==> src/rtl/mips_pkg.sv <==
// Shared definitions for the MIPS fetch stage: fetch FSM state encoding,
// the NOP instruction word and the program-counter increment.
package mips_pkg;

  // Fetch FSM states. The encoding is also visible on the fetch stage's
  // state debug output.
  typedef enum logic [1:0] {
    ST_IDLE    = 2'd0,
    ST_REQ     = 2'd1,
    ST_HOLD    = 2'd2,
    ST_DISCARD = 2'd3
  } fetch_state_e;

  // All-zero word; decodes as sll $0,$0,0.
  localparam logic [31:0] NOP_INSTR = 32'h0000_0000;

  // Byte distance between consecutive instructions.
  localparam logic [31:0] PC_INCR = 32'd4;

endpackage

==> src/rtl/fetch_stage_if_id_reg.sv <==
// IF/ID pipeline register. It loads when enabled. A synchronous clear
// inserts a bubble: the instruction becomes NOP, valid drops, and PC+4
// keeps its previous value. Asynchronous active-low reset to all zero.
module if_id_reg
  import mips_pkg::*;
#(
  parameter int IW = 32,
  parameter int AW = 32
) (
  input  logic          clk_i,
  input  logic          rst_ni,
  input  logic          en_i,
  input  logic          clr_i,
  input  logic [IW-1:0] instr_i,
  input  logic [AW-1:0] pc_plus4_i,
  output logic [IW-1:0] instr_o,
  output logic [AW-1:0] pc_plus4_o,
  output logic          valid_o
);

  logic [IW-1:0] instr_q;
  logic [AW-1:0] pc_plus4_q;
  logic          valid_q;

  // Load a real instruction or a bubble when enabled; otherwise hold.
  always_ff @(posedge clk_i or negedge rst_ni) begin
    if (!rst_ni) begin
      instr_q    <= '0;
      pc_plus4_q <= '0;
      valid_q    <= 1'b0;
    end else if (en_i) begin
      if (clr_i) begin
        instr_q <= IW'(NOP_INSTR);
        valid_q <= 1'b0;
      end else begin
        instr_q    <= instr_i;
        pc_plus4_q <= pc_plus4_i;
        valid_q    <= 1'b1;
      end
    end
  end

  assign instr_o    = instr_q;
  assign pc_plus4_o = pc_plus4_q;
  assign valid_o    = valid_q;

endmodule

==> src/rtl/fetch_stage.sv <==
// Instruction-fetch stage of the 5-stage MIPS pipeline. It owns PCF,
// runs the instruction-memory handshake, and feeds decode through the
// IF/ID register.
//
// Optional build macro FETCH_STAGE_PERF_EN adds two 32-bit counters:
// o_FetchCnt counts valid IF/ID loads and o_BubbleCnt counts bubble loads.
//
// Memory handshake: o_IMemReq and o_IMemAddr come straight from registers.
// They stay stable until the memory returns i_IMemAck for exactly one
// cycle, and i_IMemRdata is valid only in that cycle. Ack may arrive in the
// same cycle as the request, which gives one instruction per cycle.
// Decode-side control: i_StallD freezes the PC and IF/ID. i_PCSrcD is
// honoured only when i_StallD is low.
module fetch_stage
  import mips_pkg::*;
#(
  parameter int                       ADDRESS_WIDTH = 32,
  parameter int                       INSTR_WIDTH   = 32,
  parameter logic [ADDRESS_WIDTH-1:0] RESET_PC      = 32'h0000_0000
) (
  input  logic                     i_CLK,
  input  logic                     i_RST,
  input  logic                     i_StallD,
  input  logic                     i_PCSrcD,
  input  logic [ADDRESS_WIDTH-1:0] i_PCNextD,
  output logic                     o_IMemReq,
  output logic [ADDRESS_WIDTH-1:0] o_IMemAddr,
  input  logic                     i_IMemAck,
  input  logic [INSTR_WIDTH-1:0]   i_IMemRdata,
  output logic [INSTR_WIDTH-1:0]   o_InstrD,
  output logic [ADDRESS_WIDTH-1:0] o_PCPlus4D,
  output logic                     o_ValidD,
`ifdef FETCH_STAGE_PERF_EN
  output logic [31:0]              o_FetchCnt,
  output logic [31:0]              o_BubbleCnt,
`endif
  output logic [1:0]               o_StateDbg
);

  fetch_state_e             state_q, state_d;
  logic [ADDRESS_WIDTH-1:0] pcf_q, pcf_d;
  logic [INSTR_WIDTH-1:0]   skid_q, skid_d;
  logic [ADDRESS_WIDTH-1:0] redir_q, redir_d;
  logic                     req_q, req_d;

  logic [ADDRESS_WIDTH-1:0] pc_plus4_f;
  logic                     taken;
  logic                     ifid_en;
  logic                     ifid_clr;
  logic [INSTR_WIDTH-1:0]   ifid_instr;

  assign pc_plus4_f = pcf_q + ADDRESS_WIDTH'(PC_INCR);
  // A redirect is ignored while decode is stalled; the hazard unit repeats it.
  assign taken      = i_PCSrcD & ~i_StallD;

  // Next-state, PC and IF/ID control for the fetch FSM.
  always_comb begin
    state_d    = state_q;
    pcf_d      = pcf_q;
    skid_d     = skid_q;
    redir_d    = redir_q;
    ifid_en    = 1'b0;
    ifid_clr   = 1'b0;
    ifid_instr = i_IMemRdata;
    unique case (state_q)
      ST_IDLE: begin
        state_d = ST_REQ;
      end
      ST_REQ: begin
        if (i_StallD) begin
          // Decode is frozen. Park a returning word until the stall clears.
          if (i_IMemAck) begin
            skid_d  = i_IMemRdata;
            state_d = ST_HOLD;
          end
        end else begin
          ifid_en = 1'b1;
          if (i_IMemAck) begin
            if (i_PCSrcD) begin
              ifid_clr = 1'b1;
              pcf_d    = i_PCNextD;
            end else begin
              pcf_d = pc_plus4_f;
            end
          end else begin
            ifid_clr = 1'b1;
            if (i_PCSrcD) begin
              // The in-flight request must finish before the target is fetched.
              redir_d = i_PCNextD;
              state_d = ST_DISCARD;
            end
          end
        end
      end
      ST_HOLD: begin
        if (!i_StallD) begin
          ifid_en    = 1'b1;
          ifid_instr = skid_q;
          state_d    = ST_REQ;
          if (i_PCSrcD) begin
            ifid_clr = 1'b1;
            pcf_d    = i_PCNextD;
          end else begin
            pcf_d = pc_plus4_f;
          end
        end
      end
      ST_DISCARD: begin
        if (!i_StallD) begin
          ifid_en  = 1'b1;
          ifid_clr = 1'b1;
          if (i_PCSrcD) begin
            redir_d = i_PCNextD;
          end
        end
        if (i_IMemAck) begin
          // The returning word is stale. If a redirect arrives in this
          // same cycle, its target wins over the saved one.
          pcf_d   = taken ? i_PCNextD : redir_q;
          state_d = ST_REQ;
        end
      end
      default: begin
        state_d = ST_IDLE;
      end
    endcase
    req_d = (state_d == ST_REQ) || (state_d == ST_DISCARD);
  end

  // FSM state, PC, skid buffer, redirect target and registered request.
  always_ff @(posedge i_CLK or negedge i_RST) begin
    if (!i_RST) begin
      state_q <= ST_IDLE;
      pcf_q   <= RESET_PC;
      skid_q  <= '0;
      redir_q <= '0;
      req_q   <= 1'b0;
    end else begin
      state_q <= state_d;
      pcf_q   <= pcf_d;
      skid_q  <= skid_d;
      redir_q <= redir_d;
      req_q   <= req_d;
    end
  end

  assign o_IMemReq  = req_q;
  assign o_IMemAddr = pcf_q;
  assign o_StateDbg = state_q;

  if_id_reg #(
    .IW(INSTR_WIDTH),
    .AW(ADDRESS_WIDTH)
  ) u_if_id (
    .clk_i      (i_CLK),
    .rst_ni     (i_RST),
    .en_i       (ifid_en),
    .clr_i      (ifid_clr),
    .instr_i    (ifid_instr),
    .pc_plus4_i (pc_plus4_f),
    .instr_o    (o_InstrD),
    .pc_plus4_o (o_PCPlus4D),
    .valid_o    (o_ValidD)
  );

`ifdef FETCH_STAGE_PERF_EN
  logic [31:0] fetch_cnt_q;
  logic [31:0] bubble_cnt_q;

  // Count every IF/ID load, split by real instruction versus bubble.
  always_ff @(posedge i_CLK or negedge i_RST) begin
    if (!i_RST) begin
      fetch_cnt_q  <= '0;
      bubble_cnt_q <= '0;
    end else if (ifid_en) begin
      if (ifid_clr) begin
        bubble_cnt_q <= bubble_cnt_q + 32'd1;
      end else begin
        fetch_cnt_q <= fetch_cnt_q + 32'd1;
      end
    end
  end

  assign o_FetchCnt  = fetch_cnt_q;
  assign o_BubbleCnt = bubble_cnt_q;
`endif

endmodule

==> config.mk <==
export PLATFORM = ihp-sg13g2
export DESIGN_NAME = fetch_stage
export DESIGN_NICKNAME = d
export VERILOG_FILES = /design/src/rtl/mips_pkg.sv /design/src/rtl/fetch_stage_if_id_reg.sv /design/src/rtl/fetch_stage.sv
export SDC_FILE = /design/constraint.sdc
export NUM_CORES = 1
export LEC_CHECK = 0
export ABC_AREA = 1
export BUFFER_PORTS_ARGS = -buffer_cell sg13g2_buf_2
export CAP_MARGIN = 10
export CELL_PAD_IN_SITES_DETAIL_PLACEMENT = 0
export CELL_PAD_IN_SITES_GLOBAL_PLACEMENT = 1
export CORE_UTILIZATION = 40
export CTS_BUF_LIST = sg13g2_buf_4 sg13g2_buf_8
export DETAILED_ROUTE_END_ITERATION = 8
export PLACE_DENSITY = 0.76
export SLEW_MARGIN = 20
export SYNTH_ARGS = -nofsm -noshare
export SYNTH_HDL_FRONTEND = slang
export SYNTH_SLANG_ARGS = --single-unit
==> constraint.sdc <==
create_clock -name i_CLK -period 3.8 [get_ports i_CLK]
set_clock_uncertainty 0.1 [all_clocks]
set_input_delay 0.38 -clock i_CLK [delete_from_list [all_inputs] [get_ports i_CLK]]
set_output_delay 0.38 -clock i_CLK [all_outputs]
set_load 0.05 [all_outputs]
==> reports/qor.yml, run 1 <==
rsz0062_at_grt: "no"
drt_iter0_markers: 244
setup_viol: 0
vias: 7005
cp_data_arrival_time_ps: 2610
fanout_violations: 1
min_period_over_period: 0.666
viasPerCell: 5.92
holdPathStages: 3
final.setup.tns_ps: 0
clock-sinks: 163
finalNonFillerCells: 1184
required_ps: 3880
grt_pass1_vias: 7409
synth_area_leaders: "dfrbpq_1 55%, o21ai_1 11%, nand2_1 8.0%"
synth_fp_nets: 987
fin_nets: 1252
fin_area_um2: 17400
synthSimpleGateAreaFrac: 0.137
crit_type: "reg2reg"
row_count: 49
wirelength_um: 31800
max_slew_margin: 0.823
synth_area_um2: 14400
synth_common_cells: "176 x o21ai_1, 163 x dfrbpq_1, 159 x nand2_1"
drtPass1Iterations: 4
violations: "max-fanout violations"
core_area_um2: 35100
antennaDiodeCount: 0
die_h_um: 225
drive_above_1_share: 0.191
cts.clk_slew.worst_paths_ps: 30
pre_cts_ws_ps: 1270
p_leak_nw: 1190
dp.cells: 1132
cts_setup_buffers: 0
crit_fanout: 6
ys_types: 25
syn_inst: 918
ff2ff_path_depth: 11
yosysWarnings: 1
power_density_nw_per_um2: 385
wire_per_inst_um: 26.8
synth_comb_area_leader: "compound AO/OA/AOI/OAI gates"
die_area_um2: 50600
cts_resized: 0
synth.area.mux_share: 0.0314
fmax_ghz: 0.395
yosysSeqAreaShare: 0.554
ctsHoldBuffers: 0
gp_congestion: 0.522
clock_latency_ps: 300
drc: 0
grt_pass1_wl_um: 49300
synth_xor_area_frac: 0.0171
tightest_slew_ps: 445
ant_nets: 0
antenna_found_initial: 0
portBuffers: 168
ys_ff_latch: 163
timing.final.ws_setup_ps: 1270
grtUsageTotal: 0.0834
period_minus_slack_ps: 2530
cp-start-kind: "flop"
end_kind: "flop"
drv_slew: 0
cts_buffer_depth: 3
max_cap_viol_count: 0
tapCellCount: 0
hold_viol: 0
max-vdd-ir-drop_mv: 6.99
dpl_cell_area_um2: 16300
power.total_mw: 6.71
io_pins: 169
synth.most_common_cell: "o21ai_1"
outcome: "complete, but fails checks"
cts_tree: "built"
synth_top_area_share: 0.554
die_x_um: 225
ctsRootBufferMaster: "buf_8"
synth_compound_area_frac: 0.189
postSynthAreaPerCell_um2: 15.7
synthToLayoutAreaGrowth_pct: 21.0
r2r_setup_slack_ps: 1270
start_util: 0.411
synthFlopType: "dfrbpq_1"
detailed_place_hpwl_um: 25100
synth_top_area_cell: "dfrbpq_1"
hp-class: "in2reg"
htreeDepth: 5
grt_max_degree: 17
grt_overflow: 0
cts_made_buffers: 49
==> stage by stage <==
stage,utilization,hold slack [ps]
floorplan,-,168
global placement,0.463,178
detailed placement,0.463,181
CTS,0.497,141
global route,0.497,141
finish,0.497,163
==> cell type report <==
class,count,area (um2)
clock buffers,49,1160
clock inverters,3,16.3
fillers,2117,17700
inverters,111,606
multi-input cells,586,5410
flip-flops and latches,163,7990
repair buffers,272,2280
==> placed cells by master (no fill, tap or decap), types with 3 or more instances in the layout <==
cell type,n
nand3_1,12
o21ai_1,176
nand2_1,159
a21oi_1,76
nand4_1,7
inv_1,113
nor2b_1,3
a22oi_1,25
mux2_1,25
and2_1,5
buf_1,104
nor2_1,55
a221oi_1,6
buf_2,168
dfrbpq_1,163
buf_8,49
nor3_1,5
a21o_1,5
nor3_2,4
xnor2_1,15
==> cells by family (layout without fill, tap and decap cells) <==
family,count (synthesis),count (layout)
AO/OA/AOI/OAI,289,289
AND/OR/NAND/NOR,255,255
flip-flops,163,163
multiplexers,25,25
buffers and inverters,169,435
XOR/XNOR,17,17
==> final timing paths <==
path / start / endpoint
worst max-delay path: o_IMemAddr[2] / u_if_id.pc_plus4_o[31]
worst min-delay path: i_PCNextD[1] / redir_q[1]
worst max register to register: o_IMemAddr[2] / u_if_id.pc_plus4_o[31]
worst min register to register: u_if_id.instr_o[5] / u_if_id.instr_o[5]
max in group asynchronous: i_RST / skid_q[14]
min in group asynchronous: i_RST / redir_q[23]
==> sequential cells by signal, indices dropped and copies added (netlist names) <==
name                flops
skid_q                 32
u_if_id.pc_plus4_o     32
u_if_id.valid_o         1
u_if_id.instr_o        32
redir_q                32
o_IMemAddr             32
o_StateDbg              2
==> report_power, final <==
part	switching, mW	internal, mW
combinational	1.29	0.577
sequential	0.270	3.12
clock	0.515	0.945
total	2.07	4.64
==> metal layers <==
metal   share of wire  global-route usage  vias to the layer above  routed length (um)
Metal4          0.013                   0                        0                 415
Metal2           0.52               0.198                     3219               16600
Metal3           0.46               0.141                       77               14800
Metal1              -                   -                     3709                   -
Metal5              0                   0                        -                   0
==> worst max-delay path, stage by stage, from the launching register on <==
cell	delay (ps)
dfrbpq_1	250
nand2_2	110
nor3_2	150
nand4_1	290
nor3_2	220
nand4_1	300
nor3_2	240
nand3_1	230
nor3_2	190
nand3_1	150
a21oi_1	100
a21o_1	90
No activity file was read; power rests on OpenSTA's default activity.
==> inputs of run 2 (changes only) <==
Clock period 3.8 ns to 2.55 ns, I/O delays scaled along.
==> reports/qor.yml, run 2 (synthesized netlist as in run 1, its figures left out) <==
fin_area_um2: 17500
dpl_cell_area_um2: 16300
clock_latency_ps: 310
row_count: 49
grt_pass1_wl_um: 48800
grt_overflow: 0
startpoint: "o_IMemAddr[2]"
tapCellCount: 0
max_slew_margin: 0.828
cts.clk_slew.worst_paths_ps: 30
ff2ff_path_depth: 13
hold_viol: 0
grt_pass1_vias: 7341
crit_chain: "nand2_2 > nor3_2 > nand4_1 > nor3_2 > nand4_1 > buf_2 > nor3_2 > buf_2 > nand3_1 > nor3_2 > nand3_1 > a21oi_1 > a21o_1"
synthToLayoutAreaGrowth_pct: 21.5
die_x_um: 225
holdPathStages: 3
crit_fanout: 6
required_ps: 2640
wire_per_inst_um: 27.0
hp-class: "in2reg"
antenna_found_initial: 0
cts_made_buffers: 49
drive_above_1_share: 0.196
min_period_over_period: 0.906
cts_resized: 0
max_cap_viol_count: 0
outcome: "complete, but fails checks"
setup_viol: 0
cts_setup_buffers: 0
postLayoutCoreUtil: 0.499
max-vdd-ir-drop_mv: 9.38
wirelength_um: 32200
rsz0062_at_grt: "no"
timing.rr.start: "o_IMemAddr[2]"
metal4WireLength_um: 706
drc: 0
die_area_um2: 50600
detailed_place_hpwl_um: 25200
drtPass1Iterations: 4
fin_nets: 1259
end_kind: "flop"
r2r_setup_slack_ps: 240
tightest_slew_ps: 430
cp_slowest_cell: "dfrbpq_1"
fanout_violations: 1
layout_common_cells: "176 x o21ai_1, 175 x buf_2, 163 x dfrbpq_1, 159 x nand2_1, 113 x inv_1"
pre_cts_ws_ps: 88.1
period_minus_slack_ps: 2310
drt_iter0_markers: 298
cp-start-kind: "flop"
cts_tree: "built"
antennaDiodeCount: 0
cts_buffer_depth: 3
cpPeakStageDelay_ps: 250
wl_metal3_um: 14700
htreeDepth: 5
grt_max_degree: 17
num-fill-cells: 2080
ctsHoldBuffers: 0
violations: "max-fanout violations"
cp_data_arrival_time_ps: 2400
viasPerCell: 5.90
die_h_um: 225
ctsRootBufferMaster: "buf_8"
r2r-end: "u_if_id.pc_plus4_o[31]"
grtUsageTotal: 0.0826
crit_top_cell: "nor3_2"
ant_nets: 0
core_area_um2: 35100
power_density_nw_per_um2: 572
clock-sinks: 163
p_leak_nw: 1200
portBuffers: 168
timing.hold.ws_ps: 36.7
io_pins: 169
cp-endpoint: "u_if_id.pc_plus4_o[31]"
start_util: 0.411
drv_slew: 0
crit_type: "reg2reg"
fmax_ghz: 0.433
wl_metal2_um: 16800
layout_commonest_cell: "o21ai_1"
vias: 7032
timing.final.ws_setup_ps: 240
gp_congestion: 0.516
final.setup.tns_ps: 0
==> run 2: cell types whose count changed in the layout (fill, tap and decap cells not counted) <==
cell,before,now
buf_2,168,175
buf_4,0,1
buf_1,104,103
==> run 2: critical path: cells and delay by family (launching register included) <==
kind	cells	cell delay, ps
AND/OR/NAND/NOR	9	1410
flip-flops	1	250
buffers and inverters	2	250
AO/OA/AOI/OAI	2	200
==> run 2: layout make-up <==
cell class                      instances  area (um2)  share of cell area
Sequential cell                       163        7990               0.456
Multi-Input combinational cell        586        5410               0.309
Timing Repair Buffer                  279        2350               0.134
Clock buffer                           49        1160              0.0660
Inverter                              111         606              0.0346
Clock inverter                          3        16.3            0.000932
==> run 2: metrics by stage <==
stage	power (mW)	std cells
after floorplan	6.91	918
after global placement	7.85	1131
after detailed placement	7.88	1131
after CTS	10.1	1183
after global routing	10.4	1191
final	10.0	1191
==> run 2: report_power, final <==
group	internal, mW	switching (mW)
Clock	1.41	0.775
Sequential	4.64	0.402
Combinational	0.862	1.93
Total	6.91	3.11
==> run 2: worst min path at each step <==
stage / end / slack [ps] / start
finish: redir_q[1] / 40 / i_PCNextD[1]
global route: redir_q[1] / 20 / i_PCNextD[1]
detailed placement: u_if_id.instr_o[31] / 180 / u_if_id.instr_o[31]
floorplan: redir_q[4] / 170 / redir_q[4]
global placement: u_if_id.instr_o[13] / 180 / u_if_id.instr_o[13]
CTS: redir_q[1] / 20 / i_PCNextD[1]
==> run 2: routing by layer <==
layer / vias up / GRT usage / share of wire
Metal1: 3721 / - / -
Metal2: 3211 / 0.199 / 0.52
Metal3: 100 / 0.138 / 0.46
Metal4: 0 / 0 / 0.022
Metal5: - / 0 / 0
==> inputs of run 3 (changes only) <==
Settings changed: CAP_MARGIN 10 to 20, CELL_PAD_IN_SITES_DETAIL_PLACEMENT 0 to 1, PLACE_DENSITY 0.76 to not set, PLACE_DENSITY_LB_ADDON set to 0.1.
==> reports/qor.yml, run 3 (synthesized netlist as in run 1, its figures left out) <==
row_count: 49
cp-start-kind: "flop"
num-fill-cells: 2405
violations: "max-fanout violations"
p_leak_nw: 1090
io_pins: 169
outcome: "complete, but fails checks"
clock-sinks: 163
crit_fanout: 5
period_minus_slack_ps: 2290
vias: 7012
detailed_place_hpwl_um: 25900
grtUsageTotal: 0.0864
core_area_um2: 35100
die_area_um2: 50600
die_x_um: 225
grt_overflow: 0
cp_data_arrival_time_ps: 2370
drt_iter0_markers: 210
final.setup.tns_ps: 0
pwr-share-comb: 0.281
ant_nets: 0
grt.busiest_layer: "Metal2"
cts.clk_slew.worst_paths_ps: 30
grt_pass1_vias: 7651
power.switching_mw: 3.11
swShare: 0.310
portBuffers: 168
clock_latency_ps: 310
end_kind: "flop"
drv_slew: 0
synthToLayoutAreaGrowth_pct: 21.6
grt_max_degree: 17
ctsHoldBuffers: 0
max-vdd-ir-drop_mv: 11.6
use_metal4: 0
crit_type: "reg2reg"
fanout_violations: 1
layout_commonest_cell: "o21ai_1"
power.internal_mw: 6.91
viasPerCell: 5.88
grt_util_metal2: 0.198
setup_viol: 0
max_slew_margin: 0.792
cts_tree: "built"
drtPass1Iterations: 4
required_ps: 2630
drive_above_1_share: 0.194
tightest_slew_ps: 521
gp_congestion: 0.519
die_h_um: 225
rsz0062_at_grt: "no"
grt_util_metal3: 0.152
tapCellCount: 0
hp-class: "in2reg"
timing.final.ws_setup_ps: 259
power_density_nw_per_um2: 572
cts_made_buffers: 49
pre_cts_ws_ps: 171
fin_nets: 1261
wl_metal2_um: 17000
min_period_over_period: 0.899
wl_metal3_um: 16100
max_cap_viol_count: 0
cts_setup_buffers: 0
cts_buffer_depth: 3
power.total_mw: 10.0
drc: 0
fmax_ghz: 0.436
antennaDiodeCount: 0
clkPwrFrac: 0.219
grt_pass1_wl_um: 51500
p_seq_frac: 0.500
start_util: 0.411
wirelength_um: 33200
wire_per_inst_um: 27.8
hold_viol: 0
htreeDepth: 5
cts_resized: 0
antenna_found_initial: 0
ctsRootBufferMaster: "buf_8"
metal4WireLength_um: 59
layout_common_cells: "176 x o21ai_1, 172 x buf_2, 163 x dfrbpq_1, 159 x nand2_1, 113 x inv_1"
## run 3: path summary, 6_finish.rpt
check                      cells after the start             from                      to  slack (ps)
max reg2reg                                   12    o_IMemAddr[3]          o_IMemAddr[27]         260
min                                            3  i_IMemRdata[18]              skid_q[18]          40
min reg2reg                                    2       redir_q[1]              redir_q[1]         190
max in group asynchronous                      4            i_RST      u_if_id.instr_o[3]        1520
min in group asynchronous                      1            i_RST  u_if_id.pc_plus4_o[12]          90
max                                           12    o_IMemAddr[3]          o_IMemAddr[27]         260
## run 3: cell type report
type	count	area, um2	share of cell area
clock buffers	49	1160	0.0659
flip-flops and latches	163	7990	0.455
repair buffers	281	2370	0.135
inverters	111	606	0.0346
clock inverters	3	16.3	0.000931
multi-input cells	586	5410	0.308
## run 3: power groups by stage
stage	clock (mW)	sequential, mW	combinational, mW
2_1_floorplan	0	5.88	1.02
3_3_place_gp	0	5.04	2.81
3_5_place_dp	0	5.05	2.83
4_1_cts	2.22	5.03	2.85
5_1_grt	2.34	5.09	3.05
6_report	2.20	5.01	2.81
## run 3: worst max-delay path: stages, from the launching register on
cell and delay [ps]:
dfrbpq_1 220, nand2_2 100, nor3_2 150, nand4_1 180, nor3_2 180, nand4_1 150, buf_2 120, nor3_2 190
nand3_1 210, nor3_2 210, xor2_1 190, o21ai_1 90, a21oi_1 80
## run 3: through the flow
stage          utilization  hold slack [ps]  instance area, um2  instances
2_1_floorplan            -              168               14400        918
3_3_place_gp         0.465              178               16300       1135
3_5_place_dp         0.465              182               16300       1135
4_1_cts              0.498             13.7               17500       1187
5_1_grt              0.499             13.3               17500       1193
6_report             0.499             36.1               17500       1193
## run 3: routing by layer
layer,vias up,part of all wire
Metal2,3275,0.51
Metal5,-,0
Metal4,0,0.0018
Metal3,17,0.49
Metal1,3720,-
